$ cat config.mk
export PLATFORM = asap7
export DESIGN_NAME = rtc_clk_param
export DESIGN_NICKNAME = d
export VERILOG_FILES = /design/src/rtl/rtc_pkg.sv /design/src/rtl/rtc_clk_param_prescaler.sv /design/src/rtl/rtc_clk_param.sv
export SDC_FILE = /design/constraint.sdc
export NUM_CORES = 1
export LEC_CHECK = 0
export BUFFER_PORTS_ARGS = -buffer_cell BUFx2_ASAP7_75t_R
export CAP_MARGIN = 15
export CELL_PAD_IN_SITES_DETAIL_PLACEMENT = 2
export CELL_PAD_IN_SITES_GLOBAL_PLACEMENT = 2
export CORE_MARGIN = 0.75
export CORE_UTILIZATION = 38
export CORNER = TC
export CTS_BUF_LIST = BUFx2_ASAP7_75t_R
export CTS_CLUSTER_DIAMETER = 5
export DETAILED_ROUTE_END_ITERATION = 10
export PLACE_DENSITY = 0.92
export SLEW_MARGIN = 15
export SYNTH_ARGS = -nofsm -noshare
export SYNTH_HDL_FRONTEND = slang
export SYNTH_SLANG_ARGS = --single-unit
$ cat constraint.sdc
# times in ps, capacitances in fF
create_clock -name clk -period 360 [get_ports clk]
set_input_delay 54 -clock clk [delete_from_list [all_inputs] [get_ports clk]]
set_output_delay 54 -clock clk [all_outputs]
set_load 5 [all_outputs]
$ cat src/rtl/rtc_pkg.sv
// rtc_pkg: shared widths, limits and the 24h -> 12h display helper for the
// real-time clock core.
//   SEC_W/MIN_W/HR_W    : field widths of seconds, minutes, hours
//   SEC_MAX/MIN_MAX/HR_MAX : last legal value of each field
//   to_12h(hr)          : returns {pm, hr12} for a 24-hour hour value
package rtc_pkg;

  localparam int SEC_W = 6;
  localparam int MIN_W = 6;
  localparam int HR_W  = 5;

  localparam logic [SEC_W-1:0] SEC_MAX = 6'd59;
  localparam logic [MIN_W-1:0] MIN_MAX = 6'd59;
  localparam logic [HR_W-1:0]  HR_MAX  = 5'd23;

  // hr 0 shows as 12 (midnight), 13..23 fold down by 12, pm from hr >= 12
  function automatic logic [HR_W:0] to_12h(input logic [HR_W-1:0] hr);
    logic            pm;
    logic [HR_W-1:0] hr12;
    pm = (hr >= 5'd12);
    if (hr == '0) begin
      hr12 = 5'd12;
    end else if (hr > 5'd12) begin
      hr12 = hr - 5'd12;
    end else begin
      hr12 = hr;
    end
    return {pm, hr12};
  endfunction

endpackage

$ cat src/rtl/rtc_clk_param_prescaler.sv
// rtc_prescaler: divides clk down to a one-cycle tick every CLK_FREQ_HZ
// enabled cycles.
//   clk   : system clock
//   reset : synchronous active-high reset, clears the count
//   en    : count enable; the count holds while low
//   clr   : synchronous clear back to phase 0 (used by time-set)
//   tick  : high during the cycle whose edge wraps CLK_FREQ_HZ-1 -> 0
module rtc_prescaler #(
  parameter int CLK_FREQ_HZ = 100_000_000,
  parameter int PRESC_W     = $clog2(CLK_FREQ_HZ)
) (
  input  logic clk,
  input  logic reset,
  input  logic en,
  input  logic clr,
  output logic tick
);

  localparam logic [PRESC_W-1:0] LAST = PRESC_W'(CLK_FREQ_HZ - 1);

  logic [PRESC_W-1:0] cnt;

  // combinational so the consumer can act on the same edge as the wrap
  assign tick = en && (cnt == LAST);

  always_ff @(posedge clk) begin
    if (reset) begin
      cnt <= '0;
    end else if (clr) begin
      cnt <= '0;
    end else if (en) begin
      cnt <= tick ? '0 : cnt + PRESC_W'(1);
    end
  end

endmodule

$ cat src/rtl/rtc_clk_param.sv
// rtc_clk_param: HH:MM:SS clock core with run/pause, range-checked time set,
// 12/24-hour display and tick/rollover strobes.
//   clk, reset          : system clock, synchronous active-high reset
//   run_en              : advance time when high, hold when low
//   mode_12h            : display hours as 1..12 when high, 0..23 when low
//   set_valid, set_*    : one-cycle load of a 24-hour time
//   seconds/minutes/hours_out, pm_out : displayed time
//   sec_tick, day_tick  : pulses with each new second / midnight rollover
//   set_err             : pulse when a set carried an out-of-range field
// Optional alarm when RTC_ALARM_EN is defined:
//   alarm_set, alarm_hours, alarm_minutes : store alarm time (range checked)
//   alarm_arm           : enable alarm
//   alarm_pulse         : pulse when a tick reaches alarm_hh:alarm_mm:00
module rtc_clk_param
  import rtc_pkg::*;
#(
  parameter int CLK_FREQ_HZ = 100_000_000,
  parameter int PRESC_W     = $clog2(CLK_FREQ_HZ)
) (
  input  logic             clk,
  input  logic             reset,
  input  logic             run_en,
  input  logic             mode_12h,
  input  logic             set_valid,
  input  logic [SEC_W-1:0] set_seconds,
  input  logic [MIN_W-1:0] set_minutes,
  input  logic [HR_W-1:0]  set_hours,
  output logic [SEC_W-1:0] seconds_out,
  output logic [MIN_W-1:0] minutes_out,
  output logic [HR_W-1:0]  hours_out,
  output logic             pm_out,
  output logic             sec_tick,
  output logic             day_tick,
  output logic             set_err
`ifdef RTC_ALARM_EN
  ,
  input  logic             alarm_set,
  input  logic [HR_W-1:0]  alarm_hours,
  input  logic [MIN_W-1:0] alarm_minutes,
  input  logic             alarm_arm,
  output logic             alarm_pulse
`endif
);

  logic [SEC_W-1:0] sec, sec_n;
  logic [MIN_W-1:0] min, min_n;
  logic [HR_W-1:0]  hr, hr_n, hr12;
  logic             day_wrap;
  logic             tick;
  logic             set_ok;

  assign set_ok = set_valid && (set_seconds <= SEC_MAX) &&
                  (set_minutes <= MIN_MAX) && (set_hours <= HR_MAX);

  // an accepted set restarts the second from phase 0
  rtc_prescaler #(
    .CLK_FREQ_HZ(CLK_FREQ_HZ),
    .PRESC_W    (PRESC_W)
  ) u_presc (
    .clk  (clk),
    .reset(reset),
    .en   (run_en),
    .clr  (set_ok),
    .tick (tick)
  );

  always_comb begin
    sec_n    = sec + 6'd1;
    min_n    = min;
    hr_n     = hr;
    day_wrap = 1'b0;
    if (sec == SEC_MAX) begin
      sec_n = '0;
      if (min == MIN_MAX) begin
        min_n = '0;
        if (hr == HR_MAX) begin
          hr_n     = '0;
          day_wrap = 1'b1;
        end else begin
          hr_n = hr + 5'd1;
        end
      end else begin
        min_n = min + 6'd1;
      end
    end
  end

  always_ff @(posedge clk) begin
    if (reset) begin
      sec      <= '0;
      min      <= '0;
      hr       <= '0;
      sec_tick <= 1'b0;
      day_tick <= 1'b0;
      set_err  <= 1'b0;
    end else begin
      sec_tick <= 1'b0;
      day_tick <= 1'b0;
      set_err  <= 1'b0;
      if (set_ok) begin
        // set wins over a coincident wrap; that tick is dropped
        sec <= set_seconds;
        min <= set_minutes;
        hr  <= set_hours;
      end else begin
        if (set_valid) begin
          set_err <= 1'b1;
        end
        if (tick) begin
          sec      <= sec_n;
          min      <= min_n;
          hr       <= hr_n;
          sec_tick <= 1'b1;
          day_tick <= day_wrap;
        end
      end
    end
  end

`ifdef RTC_ALARM_EN
  logic [HR_W-1:0]  alarm_hr;
  logic [MIN_W-1:0] alarm_min;

  always_ff @(posedge clk) begin
    if (reset) begin
      alarm_hr    <= '0;
      alarm_min   <= '0;
      alarm_pulse <= 1'b0;
    end else begin
      if (alarm_set && (alarm_hours <= HR_MAX) && (alarm_minutes <= MIN_MAX)) begin
        alarm_hr  <= alarm_hours;
        alarm_min <= alarm_minutes;
      end
      // only a tick can fire it, so a set landing on the alarm time is silent
      alarm_pulse <= tick && !set_ok && alarm_arm && (sec_n == '0) &&
                     (min_n == alarm_min) && (hr_n == alarm_hr);
    end
  end
`endif

  assign {pm_out, hr12} = to_12h(hr);
  assign seconds_out    = sec;
  assign minutes_out    = min;
  assign hours_out      = mode_12h ? hr12 : hr;

endmodule

==> run_results.csv <==
group,metric,value,unit
min_path,hp-class,"input pin to register",
timing,period_share,90.6,%
synth,yosysMostFrequentCell,"DFFHQNx1",
timing,worstMarginPinSlew,97.2,ps
synth,ys_types,33,
synth,syn_avg_cell_area,0.123,um^2
synth,yosysSeqAreaShare,32.6,%
clock_network,clk_latency,61,ps
critical_path,start_kind,"register",
drt,drc,0,
synth,syn-cell-area,42.0,um^2
clock_network,cts_root_buf,"BUFx2",
critical_path,cp-startpoint,"hr[2]$_SDFFE_PP0P_",
drt,wire_per_inst,2.17,um
placement,dpl_cell_area,46.3,um^2
grt,track_usage,8.33,%
cells_and_area,nets,399,
power,power.density,6110,nW/um^2
critical_path,path_max_fanout,6,
synth,yosysTopAreaCell,"DFFHQNx1",
cells_and_area,antenna-diode-count,0,
synth,synth_top_cell_area_share,32.6,%
timing,finalSetupViolations,0,
drt,drt_iter0_drc,81,
cells_and_area,drive_gt1_share,36.5,%
critical_path,crit_type,"register to output pin",
grt,grt_max_degree,39,
timing,period_minus_slack,326,ps
timing,final-hold-violation-count,0,
clock_network,postCtsSetupBuffers,0,
floorplanning,dieArea,144,um^2
timing,timing.fmax,3.06,GHz
drt,postRouteAntennaNets,0,
min_path,worstHoldStart,"set_valid",
clock_network,cts.htree.levels,2,
floorplanning,row_count,38,
grt,grt_overflow_total,0,
timing,final.setup.tns,0,ps
clock_network,cts.path.max_buffers,2,
cells_and_area,area_growth,11.7,%
cells_and_area,multi_input_area,25.5,um^2
status,status,"finished clean",
synth,syn-num-nets,363,
placement,gp_congestion,0.575,
cells_and_area,final_area,46.9,um^2
clock_network,ctsResizeCount,0,
cells_and_area,fin_util,43.6,%
clock_network,path_clk_slew,40,ps
grt,grt_pass1_vias,3306,
timing,fin_skew,7.13,ps
critical_path,cpPeakStageDelay,80,ps
placement,post-place-ws,38.9,ps
synth,ys_warn_count,1,
synth,synth_area_leaders,"DFFHQNx1 (33%), AND2x2 (6.0%), OR3x1 (5.4%), OR4x1 (5.1%), AND3x1 (5.0%)",
synth,ys_seq_elements,47,
synth,ys.flop_type,"DFFHQNx1",
placement,numPortBuffers,42,
drt,routed_wl,984,um
critical_path,path_cells,"INVx1, NAND2x1, AO21x1, AO32x1, BUFx2",
critical_path,cp_data_arrival_time,272,ps
critical_path,crit_buf_inv,2,
clock_network,cts_tree,"done",
placement,place_inst,446,
critical_path,r2r_start,"u_presc.cnt[0]$_SDFFE_PP0P_",
grt,grt_pass1_wl,1590,um
placement,dp_hpwl,732,um
synth,ys_async_sr_fraction,0,%
timing,relSlewSlack,69.6,%
floorplanning,ios,43,
synth,synthTopCellsByCount,"DFFHQNx1 (47), AND2x2 (29), INVx1 (27)",
critical_path,worstPathRequired,306,ps
floorplanning,die_x,12.0,um
critical_path,path_delay_family,"flip-flops",
drt,vias,3297,
clock_network,cts-buffers-inserted,5,
drt,vias_per_cell,7.26,
power,ir_worst_vdd,2.15,mV
synth,synth_cells,341,
cells_and_area,fin_cells,454,
clock_network,cts.sinks,47,
floorplanning,die_y,12.0,um
clock_network,cts_hold_buf,0,
cells_and_area,fillers,698,
critical_path,slowest_stage,"DFFHQNx1",
timing,finalWorstSetupSlack,33.7,ps
power,p_leak,0.0415,uW
timing,rsz0062_at_grt,"false",
floorplanning,initial_core_util,39.1,%
cells_and_area,register_area,13.7,um^2
run,cap_violations,0,
timing,maxSlewViolCount,0,
floorplanning,coreArea,107,um^2
drt,dr.pass1.iters,4,
critical_path,worst_setup_path_end_kind,"output pin",
-- registers in the layout, summed over array words and instances, names as in the netlist --
name         flops
minutes_out      6
u_presc.cnt     27
hr               5
sec_tick         1
set_err          1
day_tick         1
seconds_out      6
-- through the flow --
stage	total power [uW]	hold slack, ps
after floorplan	212	55.9
after global placement	224	65.2
after detailed placement	225	69.4
after CTS	288	13.7
after global routing	296	11.1
final	286	17.2
-- layout make-up --
type / count / area share (%)
Sequential cell: 47 / 29.2
Multi-Input combinational cell: 246 / 54.3
Timing Repair Buffer: 50 / 8.02
Inverter: 27 / 2.52
Clock buffer: 5 / 0.777
Tap cell: 76 / 4.73
Clock inverter: 3 / 0.404
-- per-layer routing --
layer | vias to the layer above | share of wire (%) | global-route usage [%] | wire (um)
M3 | 124 | 50 | 16.9 | 489
M6 | 0 | 0 | 0 | 0
M2 | 1851 | 42 | 19.1 | 416
M5 | 0 | 2.2 | 2.08 | 22
M4 | 28 | 5.7 | 2.42 | 56
M7 | - | 0 | 0 | 0
M1 | 1294 | - | - | -
-- worst paths after layout --
path         slack (ps)                           end  cells after the start
max                  34                  hours_out[3]                      5
min reg2reg          68   u_presc.cnt[5]$_SDFFE_PP0P_                      2
min                  17            set_err$_SDFF_PP0_                      2
max reg2reg          35  u_presc.cnt[23]$_SDFFE_PP0P_                      6
-- placed cells by master, fill, tap and decap left out, drive strengths merged --
master  Yosys  layout
BUF        21      55
DFFHQN     47      47
INV        27      30
AND2       29      29
OR3        27      27
NAND2      24      24
AND3       24      24
OR4        23      23
NOR2       11      11
OR2        11      11
XOR2       11      11
AO21       10      10
OA21       10      10
AND4        9       9
OA211       9       9
OAI21       8       8
OR5         8       8
AO32        6       6
XNOR2       5       5
AND5        4       4
AO22        4       4
NAND3       4       4
AO221       2       2
AOI21       2       2
AOI221      2       2
AOI22       1       1
OA222       1       1
NOR3        1       1
-- kinds of logic (layout without fill, tap and decap cells) --
family,Yosys count,after routing,share of synthesized area (%)
buffers and inverters,48,85,6.70
XOR/XNOR,16,16,6.11
flip-flops,47,47,32.6
AND/OR/NAND/NOR,175,175,39.4
AO/OA/AOI/OAI,55,55,15.1
-- power by group --
part	switching, uW	internal (uW)
registers	5.78	158
clock network	51.4	16.8
logic	30.4	23.5
Power figures use the tool's default switching activity.
